This run uses the IHP SG13G2 PDK with a modified .lib file. The gates' delay, capacitance and power values were changed, so the results differ from those of the original IHP SG13G2. The other PDK files (.lef, .gds, wire RC) are unchanged.

$ cat src/rtl/avl_ram_port_arbiter.sv
// Round-robin arbiter sharing one Avalon-style slave port between NUM_MASTERS masters.
// Outstanding reads are tracked in an in-order ID FIFO so returning data reaches its issuer.
module avl_ram_port_arbiter #(
   parameter int NUM_MASTERS = 2,
   parameter int RSP_DEPTH   = 4,
   parameter int AW          = 32,
   parameter int DW          = 32
) (
   input  logic                        clk,
   input  logic                        rest,
   input  logic [NUM_MASTERS*AW-1:0]   m_address,
   input  logic [NUM_MASTERS*DW/8-1:0] m_byte_en,
   input  logic [NUM_MASTERS-1:0]      m_read,
   input  logic [NUM_MASTERS-1:0]      m_write,
   input  logic [NUM_MASTERS*DW-1:0]   m_write_data,
   output logic [NUM_MASTERS-1:0]      m_request_ready,
   output logic [DW-1:0]               m_read_data,
   output logic [NUM_MASTERS-1:0]      m_read_data_valid,
   output logic [AW-1:0]               s_address,
   output logic [DW/8-1:0]             s_byte_en,
   output logic                        s_read,
   output logic                        s_write,
   output logic [DW-1:0]               s_write_data,
   input  logic                        s_request_ready,
   input  logic [DW-1:0]               s_read_data,
   input  logic                        s_read_data_valid,
   output logic                        err_orphan
);

   localparam int IW = (NUM_MASTERS > 1) ? $clog2(NUM_MASTERS) : 1;
   localparam int PW = (RSP_DEPTH > 1) ? $clog2(RSP_DEPTH) : 1;
   localparam int CW = PW + 1;
   localparam int BW = DW / 8;

   logic [IW-1:0]          rr_ptr_r;
   logic [IW-1:0]          fifo_r [RSP_DEPTH];
   logic [PW-1:0]          rd_ptr_r;
   logic [PW-1:0]          wr_ptr_r;
   logic [CW-1:0]          count_r;
   logic                   err_orphan_r;

   logic                   full_s;
   logic                   found_s;
   logic                   take_s;
   logic                   accept_s;
   logic                   push_s;
   logic                   pop_s;
   logic [NUM_MASTERS-1:0] eligible_s;
   logic [NUM_MASTERS-1:0] grant_s;
   logic [IW-1:0]          gidx_s;
   logic [IW-1:0]          rr_next_s;
   logic [IW:0]            sum_s;
   logic [IW:0]            cand_s;

   // A full FIFO blocks reads only; the registered count is used so a same-cycle pop never unblocks.
   assign full_s     = (count_r == CW'(RSP_DEPTH));
   assign eligible_s = m_write | (m_read & {NUM_MASTERS{~full_s}});

   // Round-robin search for the first eligible requester starting at rr_ptr_r
   always_comb begin
      grant_s = '0;
      gidx_s  = '0;
      found_s = 1'b0;
      take_s  = 1'b0;
      sum_s   = '0;
      cand_s  = '0;
      for (int k = 0; k < NUM_MASTERS; k++) begin
         sum_s   = {1'b0, rr_ptr_r} + (IW+1)'(k);
         cand_s  = (sum_s >= (IW+1)'(NUM_MASTERS)) ? (sum_s - (IW+1)'(NUM_MASTERS)) : sum_s;
         take_s  = ~found_s & eligible_s[cand_s[IW-1:0]];
         grant_s[cand_s[IW-1:0]] = grant_s[cand_s[IW-1:0]] | take_s;
         gidx_s  = take_s ? cand_s[IW-1:0] : gidx_s;
         found_s = found_s | take_s;
      end
   end

   // With no grant gidx_s stays 0, so the slave side then shows master 0's fields.
   assign s_address    = m_address[gidx_s*AW +: AW];
   assign s_byte_en    = m_byte_en[gidx_s*BW +: BW];
   assign s_write_data = m_write_data[gidx_s*DW +: DW];
   assign s_write      = found_s & m_write[gidx_s];
   assign s_read       = found_s & m_read[gidx_s] & ~m_write[gidx_s];

   assign m_request_ready = grant_s & {NUM_MASTERS{s_request_ready}};
   assign accept_s        = found_s & s_request_ready;
   assign push_s          = accept_s & ~m_write[gidx_s];
   assign pop_s           = s_read_data_valid & (count_r != '0);
   assign rr_next_s       = (gidx_s == IW'(NUM_MASTERS - 1)) ? '0 : (gidx_s + 1'b1);

   assign m_read_data       = s_read_data;
   assign m_read_data_valid = pop_s ? (NUM_MASTERS'(1) << fifo_r[rd_ptr_r]) : '0;
   assign err_orphan        = err_orphan_r;

   // Arbitration pointer, read-ID FIFO and sticky orphan flag
   always_ff @(posedge clk or negedge rest) begin
      if (!rest) begin
         rr_ptr_r     <= '0;
         rd_ptr_r     <= '0;
         wr_ptr_r     <= '0;
         count_r      <= '0;
         err_orphan_r <= 1'b0;
         for (int i = 0; i < RSP_DEPTH; i++) begin
            fifo_r[i] <= '0;
         end
      end else begin
         if (accept_s) begin
            rr_ptr_r <= rr_next_s;
         end
         if (push_s) begin
            fifo_r[wr_ptr_r] <= gidx_s;
            wr_ptr_r         <= wr_ptr_r + 1'b1;
         end
         if (pop_s) begin
            rd_ptr_r <= rd_ptr_r + 1'b1;
         end
         case ({push_s, pop_s})
            2'b10:   count_r <= count_r + 1'b1;
            2'b01:   count_r <= count_r - 1'b1;
            default: count_r <= count_r;
         endcase
         if (s_read_data_valid && (count_r == '0)) begin
            err_orphan_r <= 1'b1;
         end
      end
   end

endmodule

$ cat config.mk
export PLATFORM = ihp-sg13g2
export DESIGN_NAME = avl_ram_port_arbiter
export DESIGN_NICKNAME = d
export VERILOG_FILES = /design/src/rtl/avl_ram_port_arbiter.sv
export SDC_FILE = /design/constraint.sdc
export NUM_CORES = 1
export LEC_CHECK = 0
export ABC_AREA = 1
export ABC_CLOCK_PERIOD_IN_PS = 2320
export BUFFER_PORTS_ARGS = -buffer_cell sg13g2_buf_1
export CORE_MARGIN = 25
export CORE_UTILIZATION = 32
export DETAILED_ROUTE_END_ITERATION = 8
export GPL_TIMING_DRIVEN = 0
export LIB_FILES = /design/modified/sg13g2_stdcell_typ_1p20V_25C.lib
export PLACE_DENSITY = 0.79
export SYNTH_ARGS = -nofsm -noshare
export SYNTH_HDL_FRONTEND = slang
export SYNTH_SLANG_ARGS = --single-unit
$ cat constraint.sdc
create_clock -name clk -period 2.32 [get_ports clk]
set_clock_uncertainty 0.2 [all_clocks]
set_input_delay 0.232 -clock clk [delete_from_list [all_inputs] [get_ports clk]]
set_output_delay 0.232 -clock clk [all_outputs]
set_load 0.01 [all_outputs]
$ cat ihp-sg13g2_excerpts/config.mk
# Excerpt of ihp-sg13g2/config.mk
# The design's config.mk overrides what is set with ?=.
export DONT_USE_CELLS += \
sg13g2_lgcp_1 \
sg13g2_sighold \
sg13g2_slgcp_1 \
sg13g2_dfrbp_2
export IO_PLACER_V ?= Metal2
export IO_PLACER_H ?= Metal3
export CORE_MARGIN ?= 17.5
export PLACE_DENSITY ?= 0.65
export MIN_ROUTING_LAYER    ?= Metal2
export MAX_ROUTING_LAYER    ?= Metal5
$ cat ihp-sg13g2_excerpts/tech.lef
# Excerpt of ihp-sg13g2/lef/sg13g2_tech.lef
LAYER Metal1
  TYPE ROUTING ;
  DIRECTION HORIZONTAL ;
  PITCH 0.42 ;
  WIDTH 0.16 ;
END Metal1
LAYER Metal2
  TYPE ROUTING ;
  DIRECTION VERTICAL ;
  PITCH 0.48 ;
  WIDTH 0.20 ;
END Metal2
LAYER Metal3
  TYPE ROUTING ;
  DIRECTION HORIZONTAL ;
  PITCH 0.42 ;
  WIDTH 0.20 ;
END Metal3
LAYER Metal4
  TYPE ROUTING ;
  DIRECTION VERTICAL ;
  PITCH 0.48 ;
  WIDTH 0.20 ;
END Metal4
LAYER Metal5
  TYPE ROUTING ;
  DIRECTION HORIZONTAL ;
  PITCH 0.42 ;
  WIDTH 0.20 ;
END Metal5
# Excerpt of ihp-sg13g2/lef/sg13g2_stdcell.lef
SITE CoreSite
  CLASS CORE ;
  SIZE 0.48 BY 3.78 ;
END CoreSite
$ cat ihp-sg13g2_excerpts/setRC.tcl
# Excerpt of ihp-sg13g2/setRC.tcl
# Resistance in kohm and capacitance in pF, per um of wire. Final timing uses extracted values instead.
set_layer_rc -layer Metal2 -resistance 2.53519E-03 -capacitance 1.69121E-04
set_layer_rc -layer Metal3 -resistance 1.54329E-03 -capacitance 1.82832E-04
set_layer_rc -layer Metal4 -resistance 6.31424E-04 -capacitance 1.66454E-04
set_layer_rc -layer Metal5 -resistance 6.84051E-04 -capacitance 8.57431E-05
set_wire_rc -signal -resistance 2.07259E-03 -capacitance 1.73072E-04
set_wire_rc -clock -resistance 2.48603E-03 -capacitance 1.44812E-04
$ cat ihp-sg13g2_excerpts/modified/cells.lib
/* Modified .lib (not the original IHP SG13G2 values) */
/* An excerpt, not the whole library; the values are the modified ones that the flow read. It holds,
   for a selection of cell families, the type with the most instances after synthesis of the first
   run. It also covers part of the worst setup path after synthesis of the first run. Delay tables
   are given for some arcs of that path, cut to the rows and columns near its slews and loads. Of an
   arc's conditions, only those that set its delay on the path are kept. Further tables are
   examples, with their first few index points only. Other cells, attributes and tables are omitted.
   */
/* /design/modified/sg13g2_stdcell_typ_1p20V_25C.lib (modified) */
library (sg13g2_stdcell_typ_1p20V_25C) {
  delay_model : table_lookup;
  capacitive_load_unit (1,pf);
  leakage_power_unit : "1pW";
  time_unit : "1ns";
  voltage_unit : "1V";
  nom_voltage : 1.2;
  power_lut_template (POWER_7x7ds1) {
    variable_1 : input_transition_time;
    variable_2 : total_output_net_capacitance;
  }
  lu_table_template (TIMING_DELAY_7x7ds1) {
    variable_1 : input_net_transition;
    variable_2 : total_output_net_capacitance;
  }
  power_lut_template (passive_POWER_7x1ds1) {
    variable_1 : input_transition_time;
  }
  cell (sg13g2_a21oi_1) {
    area : 9.072;
    cell_leakage_power : 115.622;
    pin (Y) {
      direction : "output";
      function : "!((A1*A2)+B1)";
      timing () {
        related_pin : "A1";
        timing_sense : negative_unate;
        timing_type : combinational;
        cell_rise (TIMING_DELAY_7x7ds1) {
          index_1 ("0.0186, 0.0966, 0.174");
          index_2 ("0.001, 0.0234");
          values ( \
            "0.055354, 0.21087", \
            "0.0857244, 0.249171", \
            "0.102349, 0.281373" \
          );
        }
      }
    }
    pin (A1) {
      direction : "input";
      capacitance : 0.00358656;
    }
    pin (A2) {
      direction : "input";
      capacitance : 0.00362889;
    }
    pin (B1) {
      direction : "input";
      capacitance : 0.00342517;
    }
  }
  cell (sg13g2_and3_1) {
    area : 12.7008;
    cell_leakage_power : 225.859;
    pin (X) {
      direction : "output";
      function : "(A*B*C)";
      timing () {
        related_pin : "A";
        timing_sense : positive_unate;
        timing_type : combinational;
        cell_rise (TIMING_DELAY_7x7ds1) {
          index_1 ("0.0186, 0.0966");
          index_2 ("0.001, 0.0234, 0.039");
          values ( \
            "0.0907994, 0.167163, 0.211566", \
            "0.122917, 0.199796, 0.24449" \
          );
        }
      }
    }
    pin (A) {
      direction : "input";
      capacitance : 0.00289072;
    }
    pin (B) {
      direction : "input";
      capacitance : 0.00286643;
    }
    pin (C) {
      direction : "input";
      capacitance : 0.00287563;
    }
  }
  cell (sg13g2_buf_1) {
    area : 7.2576;
    cell_leakage_power : 138.999;
    pin (X) {
      direction : "output";
      function : "A";
      internal_power () {
        related_pin : "A";
        rise_power (POWER_7x7ds1) {
          index_1 ("0.0186, 0.0966");
          index_2 ("0.001, 0.0234");
          values ( \
            "0.0073716, 0.0079005", \
            "0.00702153, 0.00745505" \
          );
        }
      }
    }
    pin (A) {
      direction : "input";
      capacitance : 0.0026029;
    }
  }
  cell (sg13g2_buf_2) {
    area : 9.072;
    pin (X) {
      direction : "output";
      function : "A";
      timing () {
        related_pin : "A";
        timing_sense : positive_unate;
        timing_type : combinational;
        cell_rise (TIMING_DELAY_7x7ds1) {
          index_1 ("0.0966, 0.174, 0.3294");
          index_2 ("0.001, 0.0468, 0.078");
          values ( \
            "0.105664, 0.186137, 0.235537", \
            "0.133038, 0.215185, 0.264661", \
            "0.172655, 0.25958, 0.30825" \
          );
        }
      }
    }
    pin (A) {
      direction : "input";
      capacitance : 0.00301215;
    }
  }
  cell (sg13g2_dfrbpq_1) {
    area : 48.9888;
    cell_leakage_power : 709.617;
    pin (Q) {
      direction : "output";
      function : "IQ";
      timing () {
        related_pin : "CLK";
        timing_sense : non_unate;
        timing_type : rising_edge;
        cell_fall (TIMING_DELAY_7x7ds1) {
          index_1 ("0.0186, 0.0966");
          index_2 ("0.001, 0.0234, 0.039");
          values ( \
            "0.229885, 0.311586, 0.363159", \
            "0.285922, 0.367811, 0.419588" \
          );
        }
      }
    }
    pin (CLK) {
      direction : "input";
      capacitance : 0.0025758;
      internal_power () {
        rise_power (passive_POWER_7x1ds1) {
          index_1 ("0.0186, 0.0966");
          values ( \
            "0.012041, 0.0116199" \
          );
        }
      }
    }
    pin (D) {
      direction : "input";
      capacitance : 0.00132025;
    }
    pin (RESET_B) {
      direction : "input";
      capacitance : 0.00473059;
    }
    ff (IQ,IQN) {
      clear : "RESET_B'";
      clocked_on : "CLK";
      next_state : "D";
    }
  }
  cell (sg13g2_inv_1) {
    area : 5.4432;
    cell_leakage_power : 100.175;
    pin (Y) {
      direction : "output";
      function : "!(A)";
    }
    pin (A) {
      direction : "input";
      capacitance : 0.00260938;
    }
  }
  cell (sg13g2_inv_4) {
    area : 10.8864;
    pin (Y) {
      direction : "output";
      function : "!(A)";
      timing () {
        related_pin : "A";
        timing_sense : negative_unate;
        timing_type : combinational;
        cell_rise (TIMING_DELAY_7x7ds1) {
          index_1 ("0.0186, 0.0966, 0.174");
          index_2 ("0.001, 0.0936");
          values ( \
            "0.0170442, 0.0860978", \
            "0.0316873, 0.12936", \
            "0.0387303, 0.163547" \
          );
        }
      }
    }
    pin (A) {
      direction : "input";
      capacitance : 0.0102112;
    }
  }
  cell (sg13g2_mux2_1) {
    area : 18.144;
    cell_leakage_power : 475.434;
    pin (X) {
      direction : "output";
      function : "(!S*A0)+(S*A1)";
      timing () {
        related_pin : "S";
        timing_sense : negative_unate;
        timing_type : combinational;
        when : "(A0 * !A1)";
        cell_fall (TIMING_DELAY_7x7ds1) {
          index_1 ("0.0966, 0.174");
          index_2 ("0.001, 0.0234");
          values ( \
            "0.20467, 0.283216", \
            "0.229987, 0.308392" \
          );
        }
      }
      internal_power () {
        related_pin : "S";
        rise_power (POWER_7x7ds1) {
          index_1 ("0.0186, 0.0966, 0.174");
          index_2 ("0.001, 0.0234");
          values ( \
            "0.0103475, 0.0107814", \
            "0.0102434, 0.0106553", \
            "0.0102078, 0.010539" \
          );
        }
      }
    }
    pin (A0) {
      direction : "input";
      capacitance : 0.00247469;
    }
    pin (A1) {
      direction : "input";
      capacitance : 0.0025673;
    }
    pin (S) {
      direction : "input";
      capacitance : 0.00449478;
    }
  }
  cell (sg13g2_nand2_1) {
    area : 7.2576;
    cell_leakage_power : 131.618;
    pin (Y) {
      direction : "output";
      function : "!(A*B)";
      timing () {
        related_pin : "A";
        timing_sense : negative_unate;
        timing_type : combinational;
        cell_rise (TIMING_DELAY_7x7ds1) {
          index_1 ("0.0186, 0.0966, 0.174, 0.3294");
          index_2 ("0.001, 0.0234, 0.039");
          values ( \
            "0.0268072, 0.102495, 0.153513", \
            "0.0515726, 0.152825, 0.205663", \
            "0.0639316, 0.192703, 0.251852", \
            "0.0794552, 0.254508, 0.328768" \
          );
        }
      }
      timing () {
        related_pin : "B";
        timing_sense : negative_unate;
        timing_type : combinational;
        cell_rise (TIMING_DELAY_7x7ds1) {
          index_1 ("0.0186, 0.0966");
          index_2 ("0.001, 0.0234, 0.039");
          values ( \
            "0.0312453, 0.10648, 0.157572", \
            "0.0616392, 0.157498, 0.210055" \
          );
        }
      }
    }
    pin (A) {
      direction : "input";
      capacitance : 0.00334768;
    }
    pin (B) {
      direction : "input";
      capacitance : 0.00345462;
    }
  }
  cell (sg13g2_nor2_1) {
    area : 7.2576;
    cell_leakage_power : 87.0697;
    pin (Y) {
      direction : "output";
      function : "!(A+B)";
      timing () {
        related_pin : "A";
        timing_sense : negative_unate;
        timing_type : combinational;
        cell_rise (TIMING_DELAY_7x7ds1) {
          index_1 ("0.0186, 0.0966");
          index_2 ("0.001, 0.0234, 0.039");
          values ( \
            "0.0750867, 0.309521, 0.470226", \
            "0.117443, 0.365232, 0.526477" \
          );
        }
      }
    }
    pin (A) {
      direction : "input";
      capacitance : 0.0035576;
    }
    pin (B) {
      direction : "input";
      capacitance : 0.0034153;
    }
  }
  cell (sg13g2_o21ai_1) {
    area : 9.072;
    cell_leakage_power : 173.497;
    pin (Y) {
      direction : "output";
      function : "!((A1+A2)*B1)";
      timing () {
        related_pin : "A1";
        timing_sense : negative_unate;
        timing_type : combinational;
        cell_rise (TIMING_DELAY_7x7ds1) {
          index_1 ("0.0186, 0.0966, 0.174");
          index_2 ("0.001, 0.0234, 0.039");
          values ( \
            "0.0915729, 0.306369, 0.453448", \
            "0.130627, 0.350764, 0.498231", \
            "0.156021, 0.388758, 0.536765" \
          );
        }
      }
    }
    pin (A1) {
      direction : "input";
      capacitance : 0.00310183;
    }
    pin (A2) {
      direction : "input";
      capacitance : 0.00307335;
    }
    pin (B1) {
      direction : "input";
      capacitance : 0.00295286;
    }
  }
  cell (sg13g2_xnor2_1) {
    area : 14.5152;
    cell_leakage_power : 366.162;
    pin (Y) {
      direction : "output";
      function : "!(A^B)";
      timing () {
        related_pin : "A";
        timing_sense : non_unate;
        timing_type : combinational;
        cell_rise (TIMING_DELAY_7x7ds1) {
          index_1 ("0.0186, 0.0966");
          index_2 ("0.001, 0.0234");
          values ( \
            "0.0663632, 0.227426", \
            "0.0999641, 0.266671" \
          );
        }
      }
    }
    pin (A) {
      direction : "input";
      capacitance : 0.00624019;
    }
    pin (B) {
      direction : "input";
      capacitance : 0.00564802;
    }
  }
}
Results with the modified .lib:
# == Word-level counts from Yosys, hierarchy flattened ==
# Index checks and enable logic that the tools add are counted.
# Widths: inputs -> output; s select.
# word_totals
register_bits,13
in_bits,176
out_inout_bits,107
word_cells,89
# op_classes
n_addsub,8
magnitude_cmp,10
n_eq_ne,3
shifts,4
muxes,29
bitwise,19
reduce_logical,7
# ops
cell,n
$shiftx 64x7->32,2
$mux 1,21
$shiftx 8x4->4,1
$and 1x1->1,7
$and 2x2->2,3
$ge 3x3->1 const B,2
$lt 1x2->1 const B,3
$not 2->3,2
$pmux 3 s2,1
$add 2x1->2 const B,2
$bwmux 4,1
$logic_and 1x1->1,4
$add 3x1->3 const B,1
$eq 3x3->1 const B,1
$logic_not 3->1,1
$lt 3x1->1 const B,1
$not 1->1,3
$or 1x1->1,3
$reduce_bool 3->1,1
$sub 3x1->3 const B,1
$add 1x1->2 const B,1
$bmux 1 s2,1
$bwmux 2,1
$demux 1 s1,2
12 further kinds,14

# == Logic depth before layout (Yosys ltp) ==
# Gate-level depths: netlist of the first run.
# logic_depth
ltp_word,15
ltp_mapped,12
depth_no_buf,12

# == Least setup slack after synthesis of the first run ==
# OpenSTA, ideal clock, no wires.
# synth_path
path_kind,reg-to-output
start,register count_r[1]
end,output port s_address[0]
arrival_ns,1.287
t_required_ns,1.888
setup_slack_ns,0.601
stages_incl_launch_ff,9
n_path_buf,2
path_cell_list,dfrbpq_1 -> inv_4 -> nand3_1 -> nand2_1 -> nand2b_2 -> nand2_1 -> buf_1 -> buf_2 -> mux2_1
# synth_via
elab_chain_len,10
elab_cells_between_ends,13
classes_between,eq/ne (1); shift (1); mux (6); bitwise (5)
# synth_lines
element,line,rtl
"start, declared",39,logic [CW-1:0] count_r;
"start signal, assigned",117,2'b10: count_r <= count_r + 1'b1;
"start signal, assigned",118,2'b01: count_r <= count_r - 1'b1;
"start signal, assigned",119,default: count_r <= count_r;
$eq 3x3->1 *,56,assign full_s = (count_r == CW'(RSP_DEPTH));
$not 1->1 *,57,assign eligible_s = m_write | (m_read & {NUM_MASTERS{~full_s}});
$and 2x2->2 *,57,
$or 2x2->2 *,57,
$mux 1 (implied by the code) (2 in a row),70,take_s = ~found_s & eligible_s[cand_s[IW-1:0]];
$not 1->1,70,
$and 1x1->1,70,
$mux 1 *,72,gidx_s = take_s ? cand_s[IW-1:0] : gidx_s;
$shiftx 64x7->32 *,78,assign s_address = m_address[gidx_s*AW +: AW];
"end, declared",19,"output logic [AW-1:0] s_address,"
# Mark *: on every way between the ends. The rest lies on a longest branch, timed or not. The select of a mux whose other input is x is not followed.

# == Worst setup path after layout of the first run ==
# layout_path
start,register count_r[0]
end,output port s_address[16]
# Same word-level chain as after synthesis.

# == The excerpt's cells in the synthesized netlist of the first run ==
# synth_cells_by_type
lib_cell,n,area_um2
mux2_1,69,1251.9
buf_1,33,239.5
nand2_1,20,145.2
inv_1,16,87.1
dfrbpq_1,13,636.9
o21ai_1,9,81.6
buf_2,7,63.5
xnor2_1,5,72.6
a21oi_1,4,36.3
inv_4,3,32.7
and3_1,1,12.7
nor2_1,1,7.3
other types (6),21,214.1
all cells,202,2881.3

# == Slew, load and delay along the worst setup path after synthesis of the first run ==
# OpenSTA, ideal clock, no wires.
# synth_launch
path_kind,reg-to-output
launch_clock_arrival_ns,0.0000
# synth_path_arcs
lib_cell,pins,edges,input_transition_ns,load_pF,arc_delay_ns,out_arrival_ns
dfrbpq_1,CLK to Q,rise to fall,0.0000,0.0167,0.2738,0.2738
inv_4,A to Y,fall to rise,0.0887,0.0072,0.0366,0.3104
nand3_1,B to Y,rise to fall,0.0284,0.0138,0.1590,0.4694
nand2_1,A to Y,fall to rise,0.1621,0.0066,0.0933,0.5627
nand2b_2,B to Y,rise to fall,0.0747,0.0096,0.0762,0.6388
nand2_1,B to Y,fall to rise,0.0600,0.0026,0.0536,0.6925
buf_1,A to X,rise to rise,0.0385,0.0277,0.1536,0.8461
buf_2,A to X,rise to rise,0.1367,0.0454,0.1986,1.0447
mux2_1,S to X,rise to fall,0.1157,0.0100,0.2425,1.2872
# synth_capture
arrival_ns,1.2872
t_required_ns,1.8880
setup_slack_ns,0.6008

Results with the modified .lib:
==> report_table.html, run 1 <==
<table>
<tr><th>Metric</th><th>Value</th></tr>
<tr><th colspan="2">Worst setup path</th></tr>
<tr><td>Setup crit end kind</td><td>output pin</td></tr>
<tr><td>Worst-path fanout max</td><td>8</td></tr>
<tr><td>Critical path, cell by cell</td><td>inv_4 &gt; nand3_1 &gt; nand2_1 &gt; nand2_2 &gt; nand2_2 &gt; nand2_2 &gt; buf_8 &gt; buf_2 &gt; buf_2 &gt; mux2_1 &gt; buf_1</td></tr>
<tr><td>Crit-path slowest cell</td><td>dfrbpq_1</td></tr>
<tr><td>Crit start category</td><td>flop</td></tr>
<tr><td>Path type of the worst setup path</td><td>reg2out</td></tr>
<tr><td>Required time at the endpoint of the critical path</td><td>1.89 ns</td></tr>
<tr><td>Worst path max stage delay</td><td>between 0.3 and 0.4 ns</td></tr>
<tr><td>Arrival time of the worst setup path</td><td>1.73 ns</td></tr>
<tr><td>Worst path most repeated cell</td><td>nand2_2</td></tr>
<tr><th colspan="2">Clock network</th></tr>
<tr><td>Clock root buffer master</td><td>buf_4</td></tr>
<tr><td>Number of buffers added to fix hold violations after cts</td><td>0</td></tr>
<tr><td>Max Buffers Root-to-Sink</td><td>2</td></tr>
<tr><td>Total clock sinks</td><td>13</td></tr>
<tr><td>Clock latency of the later-clocked register in the worst-skew pair</td><td>~0.2 ns</td></tr>
<tr><td>CTS H-tree depth</td><td>1</td></tr>
<tr><td>Clock transition time at the flip-flop clock pins of the worst setup and hold paths</td><td>approximately 0.050 ns</td></tr>
<tr><td>CTS tree</td><td>built</td></tr>
<tr><td>Inserted Clock Buffers</td><td>3</td></tr>
<tr><th colspan="2">Worst hold path</th></tr>
<tr><td>Path type of the worst min-delay path</td><td>in2reg</td></tr>
<tr><th colspan="2">Timing</th></tr>
<tr><td>Number of setup violations in the final report</td><td>0</td></tr>
<tr><td>Final cycle utilization of the critical path</td><td>between 90% and 100%</td></tr>
<tr><td>Clock period minus worst slack</td><td>between 2 and 2.5 ns</td></tr>
<tr><td>Max-fanout violation count</td><td>0</td></tr>
<tr><td>Final Hold Slack</td><td>roughly 0.084 ns</td></tr>
<tr><td>Peak Freq</td><td>about 460 MHz</td></tr>
<tr><td>Min setup slack post-route</td><td>~0.16 ns</td></tr>
<tr><td>Final Hold Vio Count</td><td>0</td></tr>
<tr><td>RSZ-0062 raised after global routing</td><td>false</td></tr>
<tr><td>Rel. slew slack</td><td>between 80 and 90%</td></tr>
<tr><td>Accumulated negative setup slack</td><td>0 ns</td></tr>
<tr><td>Measured slew at the worst slew-check pin</td><td>between 0.4 and 0.5 ns</td></tr>
<tr><td>Slew Limit Fails</td><td>0</td></tr>
<tr><th colspan="2">Flow run</th></tr>
<tr><td>Max-cap check violation count</td><td>0</td></tr>
<tr><th colspan="2">Synthesis</th></tr>
<tr><td>Share of the yosys chip area belonging to registers</td><td>22.10%</td></tr>
<tr><td>Proportion of netlist area held by the largest area contributor</td><td>roughly 43%</td></tr>
<tr><td>Synth Area per Inst</td><td>approximately 14 um^2</td></tr>
<tr><td>Total nets after synthesis</td><td>between 300 and 400</td></tr>
<tr><td>Dominant cell by count in the synthesized netlist</td><td>mux2_1</td></tr>
<tr><td>Largest cells by area after synthesis</td><td>mux2_1, dfrbpq_1, buf_1</td></tr>
<tr><td>Post-synthesis cell count</td><td>between 200 and 250</td></tr>
<tr><td>Predominant post-synthesis flop cell</td><td>dfrbpq_1</td></tr>
<tr><td>Summed instance area of the synthesized netlist</td><td>2881 um^2</td></tr>
<tr><td>Ys Warns</td><td>1</td></tr>
<tr><td>Top cells by instance count after synthesis</td><td>mux2_1, buf_1, nand2_1</td></tr>
<tr><td>Post-synthesis cell type count</td><td>18</td></tr>
<tr><td>Synthesis-stage register bit count</td><td>13</td></tr>
<tr><td>Cell type with the highest aggregate area in the netlist</td><td>mux2_1</td></tr>
<tr><th colspan="2">Route</th></tr>
<tr><td>Routed length on Metal4</td><td>just over 400 um</td></tr>
<tr><td>Detailed Routing Iterations Pass 1</td><td>4</td></tr>
<tr><td>Detail Route Antenna Nets</td><td>0</td></tr>
<tr><td>Wire length after detailed routing</td><td>15950 um</td></tr>
<tr><td>Final routed DRC violation total</td><td>0</td></tr>
<tr><td>Detailed router's first-iteration violation count</td><td>70</td></tr>
<tr><td>Highest metal layer used by the detailed router</td><td>Metal4</td></tr>
<tr><td>Detail Route Metal3 WL</td><td>around 7200 um</td></tr>
<tr><td>Per-cell routed wire length</td><td>about 34 um</td></tr>
<tr><td>Wire length on Metal2</td><td>around 8300 um</td></tr>
<tr><td>Vias per Instance</td><td>between 4 and 5</td></tr>
<tr><td>Routed via count</td><td>about 2300</td></tr>
<tr><th colspan="2">Floorplanning</th></tr>
<tr><td>I/O pin total</td><td>283</td></tr>
<tr><td>Height of the die</td><td>144.9 um</td></tr>
<tr><td>Core ar.</td><td>about 8500 um^2</td></tr>
<tr><td>Width of the die</td><td>roughly 140 um</td></tr>
<tr><td>Row Count</td><td>24</td></tr>
<tr><td>Tapcell count</td><td>0</td></tr>
<tr><td>Starting Density</td><td>approximately a third</td></tr>
<tr><td>Area of the die</td><td>~21000 um^2</td></tr>
<tr><th colspan="2">Place</th></tr>
<tr><td>Half-perimeter wire length of the detailed placement result</td><td>between 15000 and 20000 um</td></tr>
<tr><td>Weighted congestion reported at the end of routability-driven placement</td><td>between 0.7 and 0.8</td></tr>
<tr><td>I/O Buffers</td><td>250</td></tr>
<tr><td>Pre-CTS setup slack</td><td>-0.09174 ns</td></tr>
<tr><th colspan="2">Final layout</th></tr>
<tr><td>Proportion of layout cells with a drive suffix above 1</td><td>6.867%</td></tr>
<tr><td>Flip-flop and latch area</td><td>~640 um^2</td></tr>
<tr><td>Layout area overhead</td><td>69.21%</td></tr>
<tr><td>Layout filler cell count</td><td>a little under 500</td></tr>
<tr><td>Multi-input gate area</td><td>approximately 1800 um^2</td></tr>
<tr><td>Net total in the final layout</td><td>643</td></tr>
<tr><td>Antenna diode instance count</td><td>0</td></tr>
<tr><th colspan="2">Global route</th></tr>
<tr><td>Total routing usage reported by global routing</td><td>around a tenth</td></tr>
<tr><td>Initial antenna violation count</td><td>0</td></tr>
<tr><td>Total grt overflow</td><td>0</td></tr>
<tr><td>Vias in the first global route</td><td>around 2400</td></tr>
<tr><td>Maximum number of pins on one net before global-route repair</td><td>9</td></tr>
<tr><td>Wire length of the first global-routing pass</td><td>21540 um</td></tr>
<tr><th colspan="2">Power</th></tr>
<tr><td>Pwr dens</td><td>between 300 and 400 nW/um^2</td></tr>
<tr><td>Peak supply drop</td><td>about 0.0035 V</td></tr>
<tr><td>Leak Pwr</td><td>between 300 and 400 nW</td></tr>
<tr><th colspan="2">Outcome</th></tr>
<tr><td>Status</td><td>finished, final reports clean</td></tr>
</table>
routing by layer:
metal	up-vias	global-route usage (%)
Metal1	1189	-
Metal3	66	15.71
Metal4	0	0.5349
Metal5	-	0
Metal2	1028	23.92
metrics by stage:
stage	power (W)	instances	instance area (um^2)	utilization (%)
4_1_cts	0.001724	467	4868	57.04
3_3_place_gp	0.001522	452	4696	55.02
5_1_grt	0.001822	466	4875	57.12
2_1_floorplan	0.001183	202	2881	-
6_report	0.001722	466	4875	57.12
3_5_place_dp	0.001577	462	4768	55.87
sequential cells by signal, indices dropped and copies added, names as in the netlist:
| signal | flops |
|---|---|
| rd_ptr_r | 2 |
| count_r | 3 |
| fifo_r | 4 |
| rr_ptr_r | 1 |
| wr_ptr_r | 2 |
| err_orphan | 1 |
cell families after synthesis:
group / synth area share (%)
simple gates: 12.66
flops: 22.10
buf+inv: 14.67
mux: 43.45
xor+xnor: 2.519
compound gates: 4.597
worst paths after layout:
| check | from | to | slack (ns) | cells past startpoint |
|---|---|---|---|---|
| min in group asynchronous | rest | fifo_r[2] | 0.29 | 2 |
| setup reg to reg | count_r[0] | fifo_r[2] | 0.34 | 9 |
| hold reg to reg | fifo_r[0] | fifo_r[0] | 0.24 | 2 |
| max in group asynchronous | rest | fifo_r[1] | 1.50 | 2 |
| setup / recovery | count_r[0] | s_address[16] | 0.16 | 11 |
| hold / removal | s_read_data_valid | err_orphan | 0.08 | 3 |
cell usage in the layout (no fill, tap or decap), types with 2 or more instances in the layout:
cell | netlist | final
xnor2_1 | 5 | 5
a21oi_1 | 4 | 4
dfrbpq_2 | 0 | 2
inv_1 | 16 | 17
buf_4 | 0 | 7
mux2_1 | 69 | 69
nand2_1 | 20 | 19
nand3_1 | 10 | 10
buf_2 | 7 | 10
o21ai_1 | 9 | 9
inv_4 | 3 | 3
nand2_2 | 6 | 7
nand2b_1 | 2 | 2
dfrbpq_1 | 13 | 11
buf_1 | 33 | 285
layout make-up:
type / instances / area share [%]
buffer: 39 / 6.066
inverter: 19 / 2.456
multi-input combinational: 130 / 37.44
clock buffer: 3 / 0.8932
sequential: 13 / 13.14
timing repair buffer: 261 / 39.90
clock inverter: 1 / 0.1116
power by group:
part           internal, W  total, W  switching (W)
Clock            0.0000626  0.000108      0.0000448
Combinational     0.000596   0.00107       0.000472
Sequential        0.000489  0.000545      0.0000569
Total              0.00115   0.00172       0.000574
worst max-delay path: cells and delay by family, from the launching register on:
family / cells / cell delay [ns]
buffers and inverters: 5 / 0.55
and+or+nand+nor: 5 / 0.48
muxes: 1 / 0.19
DFF: 1 / 0.31
what timing repair did:
item | CTS | global route
setup buffers | 1 | 0
gates resized for setup | 12 | 5
endpoints found under the setup margin | 48 | 56
hold endpoints to repair | 0 | 0
pin swaps | 1 | 1
gates cloned | 0 | 0
Note: power is estimated with default switching activity, not from simulation.
==> run 2, diff against run 1 <==
==> constraint.sdc (replaced) <==
create_clock -name clk -period 2.32 [get_ports clk]
set_clock_uncertainty 0.2 [all_clocks]
set_input_delay 0.348 -clock clk [delete_from_list [all_inputs] [get_ports clk]]
set_output_delay 0.348 -clock clk [all_outputs]
set_load 0.01 [all_outputs]
Results with the modified .lib:
==> report_table.html, run 2 (same netlist as run 1, synthesis figures left out) <==
<table>
<tr><th>Metric</th><th>Value</th></tr>
<tr><th colspan="2">Outcome</th></tr>
<tr><td>Status</td><td>finished, final reports clean (unchanged)</td></tr>
<tr><th colspan="2">Power</th></tr>
<tr><td>Leak Pwr</td><td>334.7 nW (was 340.6 nW)</td></tr>
<tr><td>Pwr dens</td><td>362.5 nW/um^2 (was 353.2 nW/um^2)</td></tr>
<tr><td>Peak supply drop</td><td>0.003560 V (was 0.003550 V)</td></tr>
<tr><th colspan="2">Final layout</th></tr>
<tr><td>Most common cell after layout, fill and taps aside</td><td>buf_1 (unchanged)</td></tr>
<tr><td>Commonest cells after routing, fill and taps aside</td><td>buf_1, mux2_1, buf_2, nand2_1, inv_1 (was buf_1, mux2_1, nand2_1, inv_1, dfrbpq_1)</td></tr>
<tr><td>Top reg by flops</td><td>fifo_r (unchanged)</td></tr>
<tr><td>Layout filler cell count</td><td>482 (was 485)</td></tr>
<tr><td>Multi-input gate area</td><td>1825 um^2 (unchanged)</td></tr>
<tr><td>Number of flip-flops in the largest register</td><td>4 (unchanged)</td></tr>
<tr><td>Layout area overhead</td><td>74.37% (was 69.21%)</td></tr>
<tr><td>Proportion of layout cells with a drive suffix above 1</td><td>12.61% (was 6.867%)</td></tr>
<tr><td>Net total in the final layout</td><td>645 (was 643)</td></tr>
<tr><td>Layout Cells excl Fill</td><td>468 (was 466)</td></tr>
<tr><td>Antenna diode instance count</td><td>0 (unchanged)</td></tr>
<tr><td>Flip-flop and latch area</td><td>642.3 um^2 (was 640.5 um^2)</td></tr>
<tr><td>Registers with the most flip-flops</td><td>fifo_r (4), count_r (3) (unchanged)</td></tr>
<tr><th colspan="2">Place</th></tr>
<tr><td>I/O Buffers</td><td>250 (unchanged)</td></tr>
<tr><td>Weighted congestion reported at the end of routability-driven placement</td><td>0.7190 (unchanged)</td></tr>
<tr><td>Half-perimeter wire length of the detailed placement result</td><td>15130 um (unchanged)</td></tr>
<tr><td>Number of placed instances, taps included</td><td>462 (unchanged)</td></tr>
<tr><th colspan="2">Worst setup path</th></tr>
<tr><td>R2R Setup Slk</td><td>0.36 ns (was 0.34 ns)</td></tr>
<tr><td>Depth of the worst register-to-register path</td><td>9 (unchanged)</td></tr>
<tr><td>Setup crit end kind</td><td>output pin (unchanged)</td></tr>
<tr><td>Path type of the worst setup path</td><td>reg2out (unchanged)</td></tr>
<tr><td>Crit start category</td><td>flop (unchanged)</td></tr>
<tr><td>Required time at the endpoint of the critical path</td><td>1.77 ns (was 1.89 ns)</td></tr>
<tr><td>Worst-path fanout max</td><td>8 (unchanged)</td></tr>
<tr><td>Arrival time of the worst setup path</td><td>1.69 ns (was 1.73 ns)</td></tr>
<tr><td>Endpoint of the worst register-to-register path</td><td>fifo_r[2] (unchanged)</td></tr>
<tr><td>Launch point of the worst path</td><td>count_r[1] (was count_r[0])</td></tr>
<tr><td>Worst flop-to-flop path startpoint</td><td>count_r[1] (was count_r[0])</td></tr>
<tr><th colspan="2">Clock network</th></tr>
<tr><td>Inserted Clock Buffers</td><td>3 (unchanged)</td></tr>
<tr><td>CTS tree</td><td>built (unchanged)</td></tr>
<tr><td>Clock latency of the later-clocked register in the worst-skew pair</td><td>0.20 ns (about the same)</td></tr>
<tr><td>Clock root buffer master</td><td>buf_4 (unchanged)</td></tr>
<tr><td>Total clock sinks</td><td>13 (unchanged)</td></tr>
<tr><td>Max Buffers Root-to-Sink</td><td>2 (unchanged)</td></tr>
<tr><td>CTS H-tree depth</td><td>1 (unchanged)</td></tr>
<tr><td>Clock transition time at the flip-flop clock pins of the worst setup and hold paths</td><td>0.05 ns (about the same)</td></tr>
<tr><th colspan="2">Timing</th></tr>
<tr><td>Slew Limit Fails</td><td>0 (unchanged)</td></tr>
<tr><td>Rel. slew slack</td><td>81.13% (was 80.99%)</td></tr>
<tr><td>Final cycle utilization of the critical path</td><td>96.29% (was 93.23%)</td></tr>
<tr><td>Max-fanout violation count</td><td>0 (unchanged)</td></tr>
<tr><td>Measured slew at the worst slew-check pin</td><td>0.4733 ns (was 0.4767 ns)</td></tr>
<tr><td>Peak Freq</td><td>447.6 MHz (was 462.3 MHz)</td></tr>
<tr><td>RSZ-0062 raised after global routing</td><td>true (was false)</td></tr>
<tr><td>Clock period minus worst slack</td><td>2.234 ns (was 2.163 ns)</td></tr>
<tr><td>Number of setup violations in the final report</td><td>0 (unchanged)</td></tr>
<tr><td>Final Hold Vio Count</td><td>0 (unchanged)</td></tr>
<tr><td>Final Hold Slack</td><td>0.2002 ns (was 0.08419 ns)</td></tr>
<tr><th colspan="2">Floorplanning</th></tr>
<tr><td>I/O pin total</td><td>283 (unchanged)</td></tr>
<tr><td>Row Count</td><td>24 (unchanged)</td></tr>
<tr><td>Area of the die</td><td>20990 um^2 (unchanged)</td></tr>
<tr><td>Core ar.</td><td>8535 um^2 (unchanged)</td></tr>
<tr><td>Starting Density</td><td>33.76% (unchanged)</td></tr>
<tr><td>Height of the die</td><td>144.9 um (unchanged)</td></tr>
<tr><td>Tapcell count</td><td>0 (unchanged)</td></tr>
<tr><td>Width of the die</td><td>144.9 um (unchanged)</td></tr>
<tr><th colspan="2">Global route</th></tr>
<tr><td>Total routing usage reported by global routing</td><td>9.817% (was 9.798%)</td></tr>
<tr><td>Total grt overflow</td><td>0 (unchanged)</td></tr>
<tr><td>Maximum number of pins on one net before global-route repair</td><td>9 (unchanged)</td></tr>
<tr><td>Initial antenna violation count</td><td>0 (unchanged)</td></tr>
<tr><td>Wire length of the first global-routing pass</td><td>21570 um (was 21540 um)</td></tr>
<tr><td>Vias in the first global route</td><td>2396 (was 2399)</td></tr>
<tr><th colspan="2">Route</th></tr>
<tr><td>Detail Route Antenna Nets</td><td>0 (unchanged)</td></tr>
<tr><td>Wire length after detailed routing</td><td>16190 um (was 15950 um)</td></tr>
<tr><td>Routed via count</td><td>2293 (was 2283)</td></tr>
<tr><td>Final routed DRC violation total</td><td>0 (unchanged)</td></tr>
<tr><td>Detailed router's first-iteration violation count</td><td>123 (was 70)</td></tr>
<tr><td>Wire length on Metal2</td><td>8591 um (was 8323 um)</td></tr>
<tr><td>Detail Route Metal3 WL</td><td>7227 um (was 7224 um)</td></tr>
<tr><td>Routed length on Metal4</td><td>357 um (was 406 um)</td></tr>
<tr><td>Vias per Instance</td><td>4.900 (was 4.899)</td></tr>
<tr><td>Per-cell routed wire length</td><td>34.59 um (was 34.24 um)</td></tr>
<tr><td>Detailed Routing Iterations Pass 1</td><td>4 (unchanged)</td></tr>
<tr><th colspan="2">Worst hold path</th></tr>
<tr><td>HP Start</td><td>s_read_data_valid (unchanged)</td></tr>
<tr><td>Cell count of the worst hold path</td><td>3 (unchanged)</td></tr>
<tr><td>Worst Hold Endpoint</td><td>err_orphan (unchanged)</td></tr>
<tr><td>Path type of the worst min-delay path</td><td>in2reg (unchanged)</td></tr>
<tr><th colspan="2">Flow run</th></tr>
<tr><td>Max-cap check violation count</td><td>0 (unchanged)</td></tr>
</table>
run 2: cell types whose count changed in the layout (fill, tap and decap cells not counted):
cell / before / now
dfrbpq_1: 11 / 10
buf_1: 285 / 261
buf_8: 1 / 8
buf_2: 10 / 32
dfrbpq_2: 2 / 3
buf_4: 7 / 4
run 2: cell type report:
class / count / area share [%]
inverters: 19 / 2.384
multi-input cells: 130 / 36.33
clock buffers: 3 / 0.8667
plain buffers: 39 / 5.995
repair buffers: 263 / 41.53
clock inverters: 1 / 0.1083
flip-flops and latches: 13 / 12.78
run 2: metrics by stage:
step	total power (W)	setup WS [ns]	utilization, %	TNS (ns)	instance area [um^2]
floorplan	0.001183	0.4848	-	0	2881
global placement	0.001522	0.1443	55.02	0	4696
detailed placement	0.001577	-0.2077	55.87	-6.839	4768
CTS	0.001725	0.0007434	56.99	0	4864
global route	0.001923	-0.02708	58.86	-0.1357	5024
finish	0.001821	0.08599	58.86	0	5024
run 2: how the worst max path moves through the flow:
| stage | to | slack (ns) | cells past startpoint |
|---|---|---|---|
| global route | s_byte_en[0] | -0.03 | 11 |
| finish | s_byte_en[0] | 0.09 | 11 |
| floorplan | s_address[0] | 0.48 | 8 |
| global placement | s_byte_en[0] | 0.14 | 9 |
| detailed placement | s_byte_en[0] | -0.21 | 11 |
| CTS | s_write_data[27] | 0.0007 | 11 |
run 2: power breakdown:
group	total, W	internal [W]	switching, W
Sequential	0.000547	0.000490	0.0000567
Clock	0.000107	0.0000626	0.0000447
Combinational	0.00117	0.000680	0.000487
Total	0.00182	0.00123	0.000588
run 2: what timing repair did:
action                                  CTS  global route
pin swaps                                 1             1
endpoints found under the setup margin   66            56
gates resized for setup                  15            39
hold buffers                              0             0
setup buffers                             1             2
run 2: critical path, stage by stage, from the launching register on:
cell,delay [ns]
dfrbpq_2,0.31
inv_4,0.03
nand3_1,0.14
nand2_1,0.09
nand2_2,0.08
nand2_2,0.06
nand2_2,0.11
buf_8,0.13
buf_2,0.11
buf_8,0.11
mux2_1,0.19
buf_8,0.11
run 2: per-layer routing:
| layer | global-route usage [%] | vias up | part of all wire, % |
|---|---|---|---|
| Metal3 | 15.72 | 53 | 45 |
| Metal5 | 0 | - | 0.068 |
| Metal4 | 0.5349 | 2 | 2.2 |
| Metal2 | 23.98 | 1045 | 53 |
| Metal1 | - | 1193 | - |
